--- src/rtl/hazard_unit_if.sv ---
// Hazard-controller bus: pipeline register addresses and control flags in,
// forwarding selects, stall/flush controls and the wait counter out.
interface hazard_unit_if #(
   parameter int REG_ADDR_W = 4,
   parameter int CNT_W      = 16
);
   logic [REG_ADDR_W-1:0] ra1_d;
   logic [REG_ADDR_W-1:0] ra2_d;
   logic [REG_ADDR_W-1:0] ra1_e;
   logic [REG_ADDR_W-1:0] ra2_e;
   logic [REG_ADDR_W-1:0] wa3_e;
   logic [REG_ADDR_W-1:0] wa3_m;
   logic [REG_ADDR_W-1:0] wa3_w;
   logic                  reg_write_m;
   logic                  reg_write_w;
   logic                  mem_to_reg_e;
   logic                  pc_src_d;
   logic                  pc_src_e;
   logic                  pc_src_p;
   logic                  branch_taken;
   logic                  mem_req_m;
   logic                  mem_ready;
   logic [1:0]            forward_a_e;
   logic [1:0]            forward_b_e;
   logic                  stall_f;
   logic                  stall_d;
   logic                  stall_e;
   logic                  stall_m;
   logic                  flush_d;
   logic                  flush_e;
   logic                  flush_w;
   logic [CNT_W-1:0]      stall_cycles;

   // Hazard unit side.
   modport slave (
      input  ra1_d, ra2_d, ra1_e, ra2_e, wa3_e, wa3_m, wa3_w,
             reg_write_m, reg_write_w, mem_to_reg_e,
             pc_src_d, pc_src_e, pc_src_p, branch_taken,
             mem_req_m, mem_ready,
      output forward_a_e, forward_b_e,
             stall_f, stall_d, stall_e, stall_m,
             flush_d, flush_e, flush_w, stall_cycles
   );

   // Pipeline/datapath side.
   modport master (
      output ra1_d, ra2_d, ra1_e, ra2_e, wa3_e, wa3_m, wa3_w,
             reg_write_m, reg_write_w, mem_to_reg_e,
             pc_src_d, pc_src_e, pc_src_p, branch_taken,
             mem_req_m, mem_ready,
      input  forward_a_e, forward_b_e,
             stall_f, stall_d, stall_e, stall_m,
             flush_d, flush_e, flush_w, stall_cycles
   );
endinterface

--- src/rtl/hazard_unit.sv ---
// Pipeline hazard controller for the 5-stage core: operand forwarding,
// load-use and PC-write stalls, branch flushes, and a data-memory wait FSM
// that freezes the whole pipeline while a slow access is outstanding.
module hazard_unit #(
   parameter int REG_ADDR_W = 4,
   parameter int CNT_W      = 16
) (
   input logic           clk,
   input logic           reset,
   hazard_unit_if.slave  hz
);

   localparam logic [REG_ADDR_W-1:0] PC_REG = REG_ADDR_W'(15);

   typedef enum logic {
      ST_IDLE = 1'b0,
      ST_WAIT = 1'b1
   } mem_state_t;

   mem_state_t       state;
   logic             pcw_m;
   logic             pcw_w;
   logic [CNT_W-1:0] stall_cnt;

   logic       ldr_stall;
   logic       pc_wr_pending;
   logic       mem_wait;
   logic [1:0] fwd_a;
   logic [1:0] fwd_b;

   // Forwarding selects: M result wins over W; the PC is never forwarded.
   always_comb begin
      // NOTE: every combinational output gets a default first so no path can infer a latch.
      fwd_a = 2'b00;
      fwd_b = 2'b00;
      if (hz.reg_write_m && (hz.wa3_m == hz.ra1_e) && (hz.ra1_e != PC_REG))
         fwd_a = 2'b10;
      else if (hz.reg_write_w && (hz.wa3_w == hz.ra1_e) && (hz.ra1_e != PC_REG))
         fwd_a = 2'b01;
      if (hz.reg_write_m && (hz.wa3_m == hz.ra2_e) && (hz.ra2_e != PC_REG))
         fwd_b = 2'b10;
      else if (hz.reg_write_w && (hz.wa3_w == hz.ra2_e) && (hz.ra2_e != PC_REG))
         fwd_b = 2'b01;
   end

   assign ldr_stall     = hz.mem_to_reg_e &&
                          ((hz.wa3_e == hz.ra1_d) || (hz.wa3_e == hz.ra2_d));
   assign pc_wr_pending = hz.pc_src_d || hz.pc_src_e || pcw_m;
   assign mem_wait      = ((state == ST_IDLE) && hz.mem_req_m && !hz.mem_ready) ||
                          ((state == ST_WAIT) && !hz.mem_ready);

   // Memory wait FSM: enter WAIT on an access that is not ready, leave on ready.
   always_ff @(posedge clk or posedge reset) begin
      if (reset) begin
         state <= ST_IDLE;
      end else begin
         // NOTE: sequential state uses non-blocking assignments so every register samples pre-edge values.
         case (state)
            ST_IDLE: if (hz.mem_req_m && !hz.mem_ready) state <= ST_WAIT;
            ST_WAIT: if (hz.mem_ready)                  state <= ST_IDLE;
            default:                                    state <= ST_IDLE;
         endcase
      end
   end

   // PC-write flag follows the writer through M and W; frozen during memory waits.
   always_ff @(posedge clk or posedge reset) begin
      if (reset) begin
         pcw_m <= 1'b0;
         pcw_w <= 1'b0;
      end else if (!mem_wait) begin
         pcw_m <= hz.pc_src_p;
         pcw_w <= pcw_m;
      end
   end

   // Saturating count of memory-wait cycles.
   always_ff @(posedge clk or posedge reset) begin
      if (reset) begin
         stall_cnt <= '0;
      end else if (mem_wait && (stall_cnt != {CNT_W{1'b1}})) begin
         stall_cnt <= stall_cnt + CNT_W'(1);
      end
   end

   // Stall/flush controls: a memory wait freezes everything and bubbles W;
   // otherwise load-use, PC-write and branch terms are OR-ed together.
   always_comb begin
      hz.stall_f = 1'b0;
      hz.stall_d = 1'b0;
      hz.stall_e = 1'b0;
      hz.stall_m = 1'b0;
      hz.flush_d = 1'b0;
      hz.flush_e = 1'b0;
      hz.flush_w = 1'b0;
      if (mem_wait) begin
         hz.stall_f = 1'b1;
         hz.stall_d = 1'b1;
         hz.stall_e = 1'b1;
         hz.stall_m = 1'b1;
         hz.flush_w = 1'b1;
      end else begin
         hz.stall_f = ldr_stall || pc_wr_pending;
         hz.stall_d = ldr_stall;
         hz.flush_d = pc_wr_pending || pcw_w || hz.branch_taken;
         hz.flush_e = ldr_stall || hz.branch_taken;
      end
   end

   assign hz.forward_a_e  = fwd_a;
   assign hz.forward_b_e  = fwd_b;
   assign hz.stall_cycles = stall_cnt;

endmodule

--- src/flat_wrapper.sv ---
// flat-port wrapper written by rule: the top's interface ports become plain ports
module hazard_unit_flat 
#(
   parameter int REG_ADDR_W = 4,
   parameter int CNT_W      = 16
)
  (clk, reset, hz_ra1_d, hz_ra2_d, hz_ra1_e, hz_ra2_e, hz_wa3_e, hz_wa3_m, hz_wa3_w, hz_reg_write_m, hz_reg_write_w, hz_mem_to_reg_e, hz_pc_src_d, hz_pc_src_e, hz_pc_src_p, hz_branch_taken, hz_mem_req_m, hz_mem_ready, hz_forward_a_e, hz_forward_b_e, hz_stall_f, hz_stall_d, hz_stall_e, hz_stall_m, hz_flush_d, hz_flush_e, hz_flush_w, hz_stall_cycles);
  hazard_unit_if #(.REG_ADDR_W(REG_ADDR_W), .CNT_W(CNT_W)) hz_i ();
  input logic clk;
  input logic reset;
  input wire logic [$bits(hz_i.ra1_d)-1:0] hz_ra1_d;
  input wire logic [$bits(hz_i.ra2_d)-1:0] hz_ra2_d;
  input wire logic [$bits(hz_i.ra1_e)-1:0] hz_ra1_e;
  input wire logic [$bits(hz_i.ra2_e)-1:0] hz_ra2_e;
  input wire logic [$bits(hz_i.wa3_e)-1:0] hz_wa3_e;
  input wire logic [$bits(hz_i.wa3_m)-1:0] hz_wa3_m;
  input wire logic [$bits(hz_i.wa3_w)-1:0] hz_wa3_w;
  input wire logic [$bits(hz_i.reg_write_m)-1:0] hz_reg_write_m;
  input wire logic [$bits(hz_i.reg_write_w)-1:0] hz_reg_write_w;
  input wire logic [$bits(hz_i.mem_to_reg_e)-1:0] hz_mem_to_reg_e;
  input wire logic [$bits(hz_i.pc_src_d)-1:0] hz_pc_src_d;
  input wire logic [$bits(hz_i.pc_src_e)-1:0] hz_pc_src_e;
  input wire logic [$bits(hz_i.pc_src_p)-1:0] hz_pc_src_p;
  input wire logic [$bits(hz_i.branch_taken)-1:0] hz_branch_taken;
  input wire logic [$bits(hz_i.mem_req_m)-1:0] hz_mem_req_m;
  input wire logic [$bits(hz_i.mem_ready)-1:0] hz_mem_ready;
  output wire logic [$bits(hz_i.forward_a_e)-1:0] hz_forward_a_e;
  output wire logic [$bits(hz_i.forward_b_e)-1:0] hz_forward_b_e;
  output wire logic [$bits(hz_i.stall_f)-1:0] hz_stall_f;
  output wire logic [$bits(hz_i.stall_d)-1:0] hz_stall_d;
  output wire logic [$bits(hz_i.stall_e)-1:0] hz_stall_e;
  output wire logic [$bits(hz_i.stall_m)-1:0] hz_stall_m;
  output wire logic [$bits(hz_i.flush_d)-1:0] hz_flush_d;
  output wire logic [$bits(hz_i.flush_e)-1:0] hz_flush_e;
  output wire logic [$bits(hz_i.flush_w)-1:0] hz_flush_w;
  output wire logic [$bits(hz_i.stall_cycles)-1:0] hz_stall_cycles;
  assign hz_i.ra1_d = hz_ra1_d;
  assign hz_i.ra2_d = hz_ra2_d;
  assign hz_i.ra1_e = hz_ra1_e;
  assign hz_i.ra2_e = hz_ra2_e;
  assign hz_i.wa3_e = hz_wa3_e;
  assign hz_i.wa3_m = hz_wa3_m;
  assign hz_i.wa3_w = hz_wa3_w;
  assign hz_i.reg_write_m = hz_reg_write_m;
  assign hz_i.reg_write_w = hz_reg_write_w;
  assign hz_i.mem_to_reg_e = hz_mem_to_reg_e;
  assign hz_i.pc_src_d = hz_pc_src_d;
  assign hz_i.pc_src_e = hz_pc_src_e;
  assign hz_i.pc_src_p = hz_pc_src_p;
  assign hz_i.branch_taken = hz_branch_taken;
  assign hz_i.mem_req_m = hz_mem_req_m;
  assign hz_i.mem_ready = hz_mem_ready;
  assign hz_forward_a_e = hz_i.forward_a_e;
  assign hz_forward_b_e = hz_i.forward_b_e;
  assign hz_stall_f = hz_i.stall_f;
  assign hz_stall_d = hz_i.stall_d;
  assign hz_stall_e = hz_i.stall_e;
  assign hz_stall_m = hz_i.stall_m;
  assign hz_flush_d = hz_i.flush_d;
  assign hz_flush_e = hz_i.flush_e;
  assign hz_flush_w = hz_i.flush_w;
  assign hz_stall_cycles = hz_i.stall_cycles;
  hazard_unit #(.REG_ADDR_W(REG_ADDR_W), .CNT_W(CNT_W)) u_core (.clk(clk), .reset(reset), .hz(hz_i));
endmodule
--- config.mk ---
export PLATFORM = ihp-sg13g2
export DESIGN_NAME = hazard_unit_flat
export DESIGN_NICKNAME = d
export VERILOG_FILES = /design/src/rtl/hazard_unit_if.sv /design/src/rtl/hazard_unit.sv /design/src/flat_wrapper.sv
export SDC_FILE = /design/constraint.sdc
export NUM_CORES = 1
export LEC_CHECK = 0
export BUFFER_PORTS_ARGS = -buffer_cell sg13g2_buf_2
export CORE_UTILIZATION = 43
export DETAILED_ROUTE_END_ITERATION = 10
export GPL_TIMING_DRIVEN = 1
export HOLD_SLACK_MARGIN = 0.12
export PLACE_DENSITY = 0.77
export REMOVE_ABC_BUFFERS = 1
export SETUP_SLACK_MARGIN = 0.05
export SLEW_MARGIN = 0
export SYNTH_ARGS = -nofsm -noshare
export SYNTH_HDL_FRONTEND = slang
export SYNTH_SLANG_ARGS = --single-unit
--- constraint.sdc ---
create_clock -name clk -period 1.05 [get_ports clk]
set_input_delay 0.0525 -clock clk [delete_from_list [all_inputs] [get_ports clk]]
set_output_delay 0.0525 -clock clk [all_outputs]
set_load 0.01 [all_outputs]
Word level (Yosys, flattened, before mapping)

Cells that the tools add are included.
Widths: inputs -> output; s select.

Add/sub/neg operators: 1
$mul: 0
Divide/modulo/power cells: 0
Magnitude comparators: 0
Equality and inequality tests: 9
Shift operators: 0
Muxes and demuxes: 12
Bitwise logic cells: 1
Reductions and logical operators: 23

Operator list:

| cell                  | count |
|---|---|
| $eq 4x4->1            | 6 |
| $add 16x1->16 const B | 1 |
| $ne 16x16->1 const B  | 1 |
| $logic_and 1x1->1     | 14 |
| $mux 1                | 9 |
| $logic_or 1x1->1      | 8 |
| $ne 4x4->1 const B    | 2 |
| $mux 2                | 2 |
| $pmux 1 s2            | 1 |
| $logic_not 1->1       | 1 |
| $not 1->1             | 1 |

Flip-flop bits (word level): 19
Latch bits: 0
Bits in writable memories: 0
Memory bits (read-only): 0
Bits of input ports: 39
Logic and storage cells: 50
Memories: 0

Depth between registers and ports, before layout

Gate-level depths: netlist of run 1.

Depth in word-level cells: 5
Gate-level depth with buffers: 5
Gate-level depth less buffers: 4

Worst setup path before layout of run 1

Ideal clock, no wire load.

Path type: reg2reg
Start: reg u_core.stall_cnt[2], in the netlist u_core.hz.stall_cycles[2]
End: reg u_core.stall_cnt[9], in the netlist u_core.hz.stall_cycles[9]
Library setup time: 124 ps
Arrival: 932 ps
Setup slack: -6 ps
Stages on the path, launching flop included: 5
Buffers on the path: 0
Period minus slack after synthesis: 1056 ps
Cells stage by stage: dfrbpq_1 -> nand3_1 -> nor4_2 -> nand4_1 -> xnor2_1

Cells in the longest elaborated chain, start to end: 2
Elaborated cells between the ends (all ways): 3

Ends and longest elaborated chain:

| item                                                  | RTL line          | source |
|---|---|---|
| start, declared                                       | hazard_unit.sv:23 | `logic [CNT_W-1:0] stall_cnt;` |
| start signal, assigned                                | hazard_unit.sv:82 | `stall_cnt <= stall_cnt + CNT_W'(1);` |
| branches (longest 2 deep; another with $add 16x1->16) | -                 |  |

Parallel ways; which one is timed is not known.
A chain may end at the register's enable or synchronous reset.

Worst setup path after layout of run 1

Start: reg u_core.state
End: reg u_core.stall_cnt[9], in the netlist u_core.hz.stall_cycles[9]

Cells in the longest elaborated chain, start to end: 5
Elaborated cells between the ends (all ways): 6

Ends and longest elaborated chain:

| item                           | RTL line          | source |
|---|---|---|
| start, declared                | hazard_unit.sv:20 | `mem_state_t state;` |
| start signal, assigned         | hazard_unit.sv:55 | `state <= ST_IDLE;` |
| start signal, assigned         | hazard_unit.sv:59 | `ST_IDLE: if (hz.mem_req_m && !hz.mem_ready) state <= ST_WAIT;` |
| start signal, assigned         | hazard_unit.sv:60 | `ST_WAIT: if (hz.mem_ready) state <= ST_IDLE;` |
| $not 1->1                      | hazard_unit.sv:49 | `assign mem_wait = ((state == ST_IDLE) && hz.mem_req_m && !hz.mem_ready) \|\|` |
| $logic_and 1x1->1 (2 in a row) | hazard_unit.sv:49 |  |
| $logic_or 1x1->1 (*)           | hazard_unit.sv:49 |  |
| $logic_and 1x1->1 (*)          | hazard_unit.sv:81 | `end else if (mem_wait && (stall_cnt != {CNT_W{1'b1}})) begin` |

Mark *: on every way between the ends. The rest lies on a longest branch, timed or not.

==> flow_summary.yaml, run 1 <==
status:
  run_status: "finished, final reports clean"
worst_setup_path:
  worstReg2RegStart: "u_core.state"
  reg2reg_depth: 6
  critPathRequiredTime_ns: 1.12
  slowest_delay_ns: 0.19
  crit_chain: "nor2_2, buf_1, nor4_2, buf_2, nand4_1, xnor2_1"
  critPathKind: "flop to flop"
  critPathMaxFanout: 8
  startpoint: "u_core.state"
  crit_slowest_cell: "dfrbpq_1"
  arrival_ns: 1.09
  worstReg2RegEnd: "u_core.hz.stall_cycles[9]"
  end_kind: "flop"
  cp-start-kind: "flop"
  critPathTopFamily: "simple AND/OR/NAND/NOR gates"
  cp.buffers_inverters: 2
  regToRegSetupSlack_ns: 0.02
floorplanning:
  tap_cells: 0
  die_area_um2: 11200
  rows: 18
  initial_core_util: 0.450
  io_pins: 66
  die_h_um: 106
  core_um2: 4800
  fp.dieW_um: 106
place:
  gp_congestion: 0.563
  portBuffers: 65
  hpwlAfterDp_mm: 4.47
yosys:
  yosys.area.top_type: "dfrbpq_1"
  post-synth-top-count-cell: "dfrbpq_1"
  yosysSeqAreaShare: 0.430
  synthFlopType: "dfrbpq_1"
  synth_commonest_cells: "dfrbpq_1 (19), xnor2_1 (17), a21oi_1 (14), nand3_1 (11), nor2_1 (11)"
  synth_seq_cells: 19
  yosys.cell_types.count: 22
  synth_top_area_share: 0.430
  avgSynthCellArea_um2: 16.1
  synthTopCellsByArea: "dfrbpq_1 (43%), xnor2_1 (11%), a21oi_1 (5.9%)"
  syn_area_um2: 2160
  syn_inst: 134
  yosys_warnings: 1
hold_path:
  hp-class: "input port to flop"
  hold_depth: 4
  hold_end: "u_core.state"
  hold_path.startpoint: "hz_mem_req_m"
detailed_routing:
  drt_first_pass_iters: 4
  wl_per_cell_um: 24.1
  vias_per_cell: 5.45
  wl_mm: 5.51
  drc: 0
  ant_nets: 0
  vias: 1249
  drt_iter0_drc: 76
cts:
  clk_latency_ns: 0.19
  clockBufferDepth: 2
  cts_htree_levels: 2
  cts_tree: "done"
  clk_pin_slew_ns: 0.04
  root_buffer: "buf_4"
  clock_sinks: 19
  cts_made_buffers: 5
global_route:
  track_usage: 0.0681
  grt_max_degree: 9
  grt_pass1_vias: 1275
  antenna_found_initial: 0
  overflow: 0
  grt_pass1_wl_mm: 8.13
sta:
  max_freq_mhz: 975
  fin_crit_ns: 1.03
  setup_viol: 0
  slew_headroom: 0.907
  rsz0062_at_grt: "yes"
  finalMaxSlewViolations: 0
  skew_ns: 0.00248
  finalCritPeriodShare: 0.977
  worst_pin_slew_ns: 0.233
  drv_fanout: 0
  finalSetupTns_ns: 0
  hold_viol: 0
layout:
  ff_latch_area_um2: 936
  fin_util: 0.643
  fill_cells: 237
  drive_above_1_share: 0.389
  multi_input_area_um2: 1230
  finalNetCount: 269
  syn_to_final_growth_pct: 42.8
  diodes: 0
power:
  powerDensity_nw_per_um2: 654
  power.leakage_nw: 128
  max-vdd-ir-drop_mv: 8.32
job:
  cap_violations: 0
registers in the layout (all words and copies together) (netlist names):
signal	cells
u_core.pcw_w	1
u_core.hz.stall_cycles	16
u_core.pcw_m	1
u_core.state	1
worst max-delay path by stage:
| stage | cells after the start | slack [ns] | end |
|---|---|---|---|
| after floorplan | 4 | -0.006 | u_core.hz.stall_cycles[9] |
| after global placement | 5 | 0.10 | u_core.hz.stall_cycles[9] |
| after detailed placement | 5 | 0.04 | u_core.hz.stall_cycles[9] |
| after CTS | 6 | 0.05 | hz_stall_f |
| after global routing | 6 | -0.05 | u_core.hz.stall_cycles[9] |
| final | 6 | 0.02 | u_core.hz.stall_cycles[9] |
stage by stage:
step / cell area, um2 / cells / total power [mW] / setup slack, ns / hold WS [ns]
floorplan: 2140 / 131 / 1.39 / -0.00603 / 0.181
global placement: 2880 / 216 / 1.64 / 0.102 / 0.198
detailed placement: 2880 / 216 / 1.66 / 0.0449 / 0.201
CTS: 3000 / 226 / 2.00 / 0.0471 / 0.00322
global route: 3090 / 229 / 2.13 / -0.0517 / 0.134
finish: 3090 / 229 / 2.02 / 0.0241 / 0.129
cells in the final DEF (no fill, tap or decap), types with 4 or more instances in the layout:
cell type / n
a21oi_1: 10
buf_2: 70
inv_1: 6
nor2_1: 8
and2_1: 4
a21oi_2: 4
dfrbpq_1: 16
nand3_1: 11
buf_4: 5
mux2_1: 6
nand2_1: 5
xor2_1: 8
xnor2_1: 17
nand4_1: 9
buf_1: 20
routing by layer:
layer   wire length [um]  track usage
Metal5                 2            0
Metal4               101            0
Metal3              2140       0.0993
Metal2              3270        0.184
power by group:
group          internal, mW  switching, mW  total (mW)
clock                 0.178          0.157       0.335
combinational         0.244          0.266       0.510
sequential             1.14         0.0379        1.17
repair_timing:
item | in CTS | in global routing
endpoints found under the setup margin | 7 | 20
gates resized for setup | 2 | 15
endpoints found under the hold margin | 3 | 2
setup buffers | 3 | 2
pin swaps | 2 | 12
hold buffers | 1 | 1
cells by family (layout without fill, tap and decap cells):
logic type	count (synthesis)	in the layout	share of synthesized area
muxes	6	6	0.0503
DFF	19	19	0.430
buffers and inverters	8	103	0.0227
and+or+nand+nor	60	60	0.262
xor gates and xnor gates	25	25	0.168
AOI/OAI and AO/OA	16	16	0.0671
layout make-up:
cell class,count,share of cell area
clock buffers,5,0.0235
clock inverters,1,0.00176
inverters,5,0.00881
multi-input cells,107,0.400
flip-flops and latches,19,0.303
repair buffers,92,0.263
worst reg2reg max path, stage delays in order, from the launching register on:
cell and delay, ns:
dfrbpq_1 0.19, nor2_2 0.04, buf_1 0.11, nor4_2 0.18, buf_2 0.15, nand4_1 0.12, xnor2_1 0.12
Note: power is estimated with default switching activity, not from simulation.
==> run 2: changes to the inputs <==
--- a/config.mk
+++ b/config.mk
@@ -12,7 +12,7 @@
 export HOLD_SLACK_MARGIN = 0.12
 export PLACE_DENSITY = 0.77
 export REMOVE_ABC_BUFFERS = 1
-export SETUP_SLACK_MARGIN = 0.05
+export SETUP_SLACK_MARGIN = 0.3
 export SLEW_MARGIN = 0
 export SYNTH_ARGS = -nofsm -noshare
 export SYNTH_HDL_FRONTEND = slang
==> run 2 against run 1 <==
Against the previous run:
- core utilization is 7.1 points higher
- highest routed layer is now Metal4
- largest cell class unchanged
- clock power is 2% higher
- count of clock-buffer cells in the layout stayed put
- global-route usage is 0.53 points higher
- fmax is 3.0% higher
- design area is 11% higher
- first-iteration DRC count is 29% higher
- sequential share of layout area is 3.0 points lower
- total power is 6.2% higher
==> flow_summary.yaml, run 2 (synthesis gave the netlist of run 1 again) <==
layout:
  diodes: 0
  syn_to_final_growth_pct: 58.6
  instances_no_fill: 243
  fill_cells: 216
  mostFrequentLayoutCell: "buf_2"
  drive_above_1_share: 0.416
  largest_register_ffs: 16
  final_cell_mix: "buf_2 (66), buf_1 (28), xnor2_1 (17)"
  finalNetCount: 283
power:
  switching_share: 0.237
  p_sw_uw: 509
  powerDensity_nw_per_um2: 625
  power.leakage_nw: 116
  clkPwrFrac: 0.160
  p_int_mw: 1.64
  power_frac_comb: 0.296
  seqPwrFrac: 0.545
  p_total_mw: 2.14
  max-vdd-ir-drop_mv: 9.42
sta:
  finalCritPeriodShare: 0.948
  rsz0062_at_grt: "yes"
  fin_crit_ns: 0.996
  drv_fanout: 0
  skew_ns: 0.00700
  hold_viol: 0
  finalMaxSlewViolations: 0
  worst_pin_slew_ns: 0.239
  setup_viol: 0
  slew_headroom: 0.905
  max_freq_mhz: 1000
global_route:
  metal3_usage: 0.103
  grt_max_degree: 9
  busiest_layer: "Metal2"
  grt_pass1_wl_mm: 8.73
  use_metal4: 0.00219
  overflow: 0
  grt_pass1_vias: 1328
  track_usage: 0.0735
  antenna_found_initial: 0
  use_metal2: 0.201
worst_setup_path:
  cp-start-kind: "flop"
  end_kind: "flop"
  arrival_ns: 1.06
  worstReg2RegEnd: "u_core.hz.stall_cycles[9]"
  worstReg2RegStart: "u_core.hz.stall_cycles[3]"
  critPathRequiredTime_ns: 1.12
  critPathKind: "flop to flop"
  reg2reg_depth: 5
  regToRegSetupSlack_ns: 0.05
  startpoint: "u_core.hz.stall_cycles[3]"
  critPathMaxFanout: 8
floorplanning:
  die_area_um2: 11200
  initial_core_util: 0.450
  io_pins: 66
  tap_cells: 0
  core_um2: 4800
  fp.dieW_um: 106
  rows: 18
  die_h_um: 106
hold_path:
  hp-class: "input port to async pin"
cts:
  clock_sinks: 19
  cts_htree_levels: 2
  clk_pin_slew_ns: 0.04
  clk_latency_ns: 0.19
  root_buffer: "buf_4"
  cts_tree: "done"
  cts_made_buffers: 5
  clockBufferDepth: 2
place:
  hpwlAfterDp_mm: 4.47
  portBuffers: 65
  placed_cells: 216
  gp_congestion: 0.563
detailed_routing:
  drt_first_pass_iters: 4
  ant_nets: 0
  vias: 1355
  wl_per_cell_um: 24.7
  drt_iter0_drc: 98
  wl_mm: 6.00
  vias_per_cell: 5.58
  drc: 0
status:
  run_status: "finished, final reports clean"
job:
  cap_violations: 0
run 2: cell count changes in the layout (fill, tap and decap cells not counted):
| cell | previous run | this run |
|---|---|---|
| nor3_1 | 3 | 2 |
| nor2_1 | 8 | 9 |
| buf_8 | 0 | 6 |
| buf_16 | 0 | 3 |
| nor3_2 | 2 | 3 |
| nor2_2 | 3 | 2 |
| dlygate4sd3_1 | 2 | 1 |
| buf_1 | 20 | 28 |
| a21oi_1 | 10 | 5 |
| buf_2 | 70 | 66 |
| a21oi_2 | 4 | 9 |
| buf_4 | 5 | 7 |
run 2: worst max-delay path by stage:
stage                            endpoint  cells past startpoint
4_1_cts        u_core.hz.stall_cycles[13]                      5
6_report        u_core.hz.stall_cycles[9]                      5
5_1_grt         u_core.hz.stall_cycles[9]                      5
3_5_place_dp    u_core.hz.stall_cycles[9]                      5
2_1_floorplan   u_core.hz.stall_cycles[9]                      4
3_3_place_gp    u_core.hz.stall_cycles[9]                      5
run 2: routing by layer:
layer / wire [um] / vias to the layer above / share of wire
Metal5: 0 / - / 0
Metal4: 234 / 0 / 0.039
Metal3: 2330 / 45 / 0.39
Metal2: 3430 / 608 / 0.57
Metal1: - / 702 / -
run 2: area by class of cell:
type / count / area [um2] / share of cell area
multi-input cells: 107 / 1260 / 0.369
clock inverters: 1 / 5.44 / 0.00159
flip-flops and latches: 19 / 936 / 0.273
repair buffers: 106 / 1120 / 0.328
inverters: 5 / 27.2 / 0.00793
clock buffers: 5 / 72.6 / 0.0212
run 2: what timing repair did:
item / in CTS / in global routing
hold buffers: 1 / 0
endpoints found under the setup margin: 25 / 26
hold endpoints to repair: 2 / 0
pin swaps: 13 / 8
gates cloned: 0 / 0
setup buffers: 11 / 9
gates resized for setup: 26 / 15
run 2: through the flow:
stage          setup slack, ns  hold WS (ns)  TNS [ns]  cell area [um2]   util
3_3_place_gp             0.102         0.198         0             2880  0.599
6_report                0.0543         0.139         0             3430  0.715
4_1_cts                 0.0700        0.0646         0             3230  0.672
3_5_place_dp            0.0449         0.201         0             2880  0.599
5_1_grt                -0.0356         0.138   -0.0815             3430  0.715
2_1_floorplan         -0.00603         0.181   -0.0163             2140      -
run 2: worst max-delay path: stages, from the launching register on:
cell,delay [ns]
dfrbpq_1,0.19
nand3_1,0.12
nor4_2,0.18
buf_2,0.15
nand4_1,0.12
xnor2_1,0.12
run 2: power groups by stage:
stage                     sequential (mW)  clock (mW)  combinational (mW)
after floorplan                      1.22           0               0.162
after global placement               1.17           0               0.462
after detailed placement             1.18           0               0.476
after CTS                            1.17       0.346               0.564
after global routing                 1.17       0.385               0.696
final                                1.17       0.342               0.634
==> run 3: changes to the inputs <==
--- a/config.mk
+++ b/config.mk
@@ -6,11 +6,12 @@
 export NUM_CORES = 1
 export LEC_CHECK = 0
 export BUFFER_PORTS_ARGS = -buffer_cell sg13g2_buf_2
-export CORE_UTILIZATION = 43
+export CORE_UTILIZATION = 50
+export CTS_CLUSTER_DIAMETER = 100
 export DETAILED_ROUTE_END_ITERATION = 10
 export GPL_TIMING_DRIVEN = 1
 export HOLD_SLACK_MARGIN = 0.12
-export PLACE_DENSITY = 0.77
+export PLACE_DENSITY = 0.85
 export REMOVE_ABC_BUFFERS = 1
 export SETUP_SLACK_MARGIN = 0.3
 export SLEW_MARGIN = 0
==> constraint.sdc (replaced) <==
create_clock -name clk -period 1.15 [get_ports clk]
set_input_delay 0.0575 -clock clk [delete_from_list [all_inputs] [get_ports clk]]
set_output_delay 0.0575 -clock clk [all_outputs]
set_load 0.01 [all_outputs]
==> run 3 against run 2 <==
Against the previous run:
- core utilization rose by 7.3 points
- hold slack improved by 0.026 ns
- clock skew rose by 0.0064 ns
- critical endpoint is now u_core.hz.stall_cycles[13]
- largest cell class unchanged
==> flow_summary.yaml, run 3 (synthesis gave the netlist of run 1 again) <==
power:
  clkPwrFrac: 0.125
  power.leakage_nw: 84.4
  max-vdd-ir-drop_mv: 4.81
  seqPwrFrac: 0.574
  p_sw_uw: 487
  power_frac_comb: 0.301
  switching_share: 0.257
  p_total_mw: 1.89
  powerDensity_nw_per_um2: 573
  p_int_mw: 1.41
cts:
  cts_made_buffers: 5
  cts_tree: "done"
  clock_sinks: 19
  clk_latency_ns: 0.20
  clk_pin_slew_ns: 0.07
  clockBufferDepth: 2
  cts_htree_levels: 2
  root_buffer: "buf_2"
layout:
  mostFrequentLayoutCell: "buf_2"
  diodes: 0
  final_cell_mix: "buf_2 (72), buf_1 (20), xnor2_1 (17)"
  drive_above_1_share: 0.485
  design_area_um2: 3300
  largest_register_ffs: 16
  syn_to_final_growth_pct: 52.7
  finalNetCount: 275
  fin_util: 0.787
  instances_no_fill: 235
detailed_routing:
  drt_iter0_drc: 124
  vias_per_cell: 5.97
  wl_per_cell_um: 27.7
  ant_nets: 0
  drt_first_pass_iters: 4
  metal3WireLength_mm: 2.36
  drc: 0
  metal2_length_mm: 3.49
  wl_metal4_um: 663
  vias: 1404
  wl_mm: 6.51
worst_setup_path:
  critPathRequiredTime_ns: 1.22
  end_kind: "flop"
  critPathKind: "flop to flop"
  critPathMaxFanout: 8
  arrival_ns: 1.14
  cp-start-kind: "flop"
global_route:
  track_usage: 0.0911
  antenna_found_initial: 0
  grt_max_degree: 9
  overflow: 0
  grt_pass1_vias: 1351
  grt_pass1_wl_mm: 9.58
sta:
  hold_viol: 0
  finalCritPeriodShare: 0.932
  rsz0062_at_grt: "yes"
  fin_crit_ns: 1.07
  max_freq_mhz: 933
  whs_ns: 0.165
  slew_headroom: 0.909
  finalMaxSlewViolations: 0
  fin_ws_ns: 0.0778
  finalSetupTns_ns: 0
  drv_fanout: 0
  worst_pin_slew_ns: 0.227
  setup_viol: 0
  skew_ns: 0.0134
floorplanning:
  core_um2: 4190
  io_pins: 66
  tap_cells: 0
  die_h_um: 101
  rows: 17
  fp.dieW_um: 101
  die_area_um2: 10200
  initial_core_util: 0.516
hold_path:
  hp-class: "input port to flop"
status:
  run_status: "finished, final reports clean"
place:
  placed_cells: 204
  gp_congestion: 0.565
  portBuffers: 65
  hpwlAfterDp_mm: 4.41
  dp_slack_ns: 0.000785
  placed_area_um2: 2790
job:
  cap_violations: 0
run 3: cell count changes in the layout (fill, tap and decap cells not counted), sizes merged:
| cell | before | now |
|---|---|---|
| buf | 110 | 102 |
run 3: layer usage:
| metal | global-route usage | up-vias | share of wire |
|---|---|---|---|
| Metal5 | 0 | - | 0 |
| Metal4 | 0.0125 | 0 | 0.10 |
| Metal3 | 0.112 | 89 | 0.36 |
| Metal2 | 0.261 | 629 | 0.54 |
| Metal1 | - | 686 | - |
run 3: critical path, cell delays in order (launching register included):
cell      delay [ns]
dfrbpq_2        0.20
nand3_1         0.14
nor4_2          0.20
buf_4           0.17
nand3_1         0.09
mux2_1          0.14
run 3: area by class of cell:
class / instances / area, um2
Fill cell: 173 / 893
Timing Repair Buffer: 98 / 1000
Clock inverter: 1 / 5.44
Multi-Input combinational cell: 107 / 1270
Inverter: 5 / 27.2
Sequential cell: 19 / 956
Clock buffer: 5 / 45.4
run 3: path summary, 6_finish.rpt:
kind                                                start  slack, ns                         end  cells past startpoint
max in group asynchronous                           reset       0.65   u_core.hz.stall_cycles[7]                      3
worst max-delay path            u_core.hz.stall_cycles[6]       0.08  u_core.hz.stall_cycles[13]                      5
worst min-delay path                         hz_mem_ready       0.17                u_core.state                      4
min in group asynchronous                           reset       0.20   u_core.hz.stall_cycles[0]                      2
worst min register to register  u_core.hz.stall_cycles[9]       0.30   u_core.hz.stall_cycles[9]                      1
worst max register to register  u_core.hz.stall_cycles[6]       0.08  u_core.hz.stall_cycles[13]                      5
run 3: repair_timing:
| item | in CTS | in global routing |
|---|---|---|
| setup buffers | 21 | 3 |
| gates resized for setup | 45 | 5 |
| pin swaps | 21 | 1 |
| setup endpoints to repair | 25 | 25 |
| hold endpoints to repair | 1 | 0 |
| hold buffers | 1 | 0 |
run 3: power by group through the flow:
stage          Combinational (mW)  Sequential [mW]  Clock, mW
2_1_floorplan               0.148             1.12          0
3_3_place_gp                0.353             1.10          0
6_report                    0.570             1.09      0.237
4_1_cts                     0.531             1.08      0.230
5_1_grt                     0.621             1.09      0.266
3_5_place_dp                0.364             1.11          0
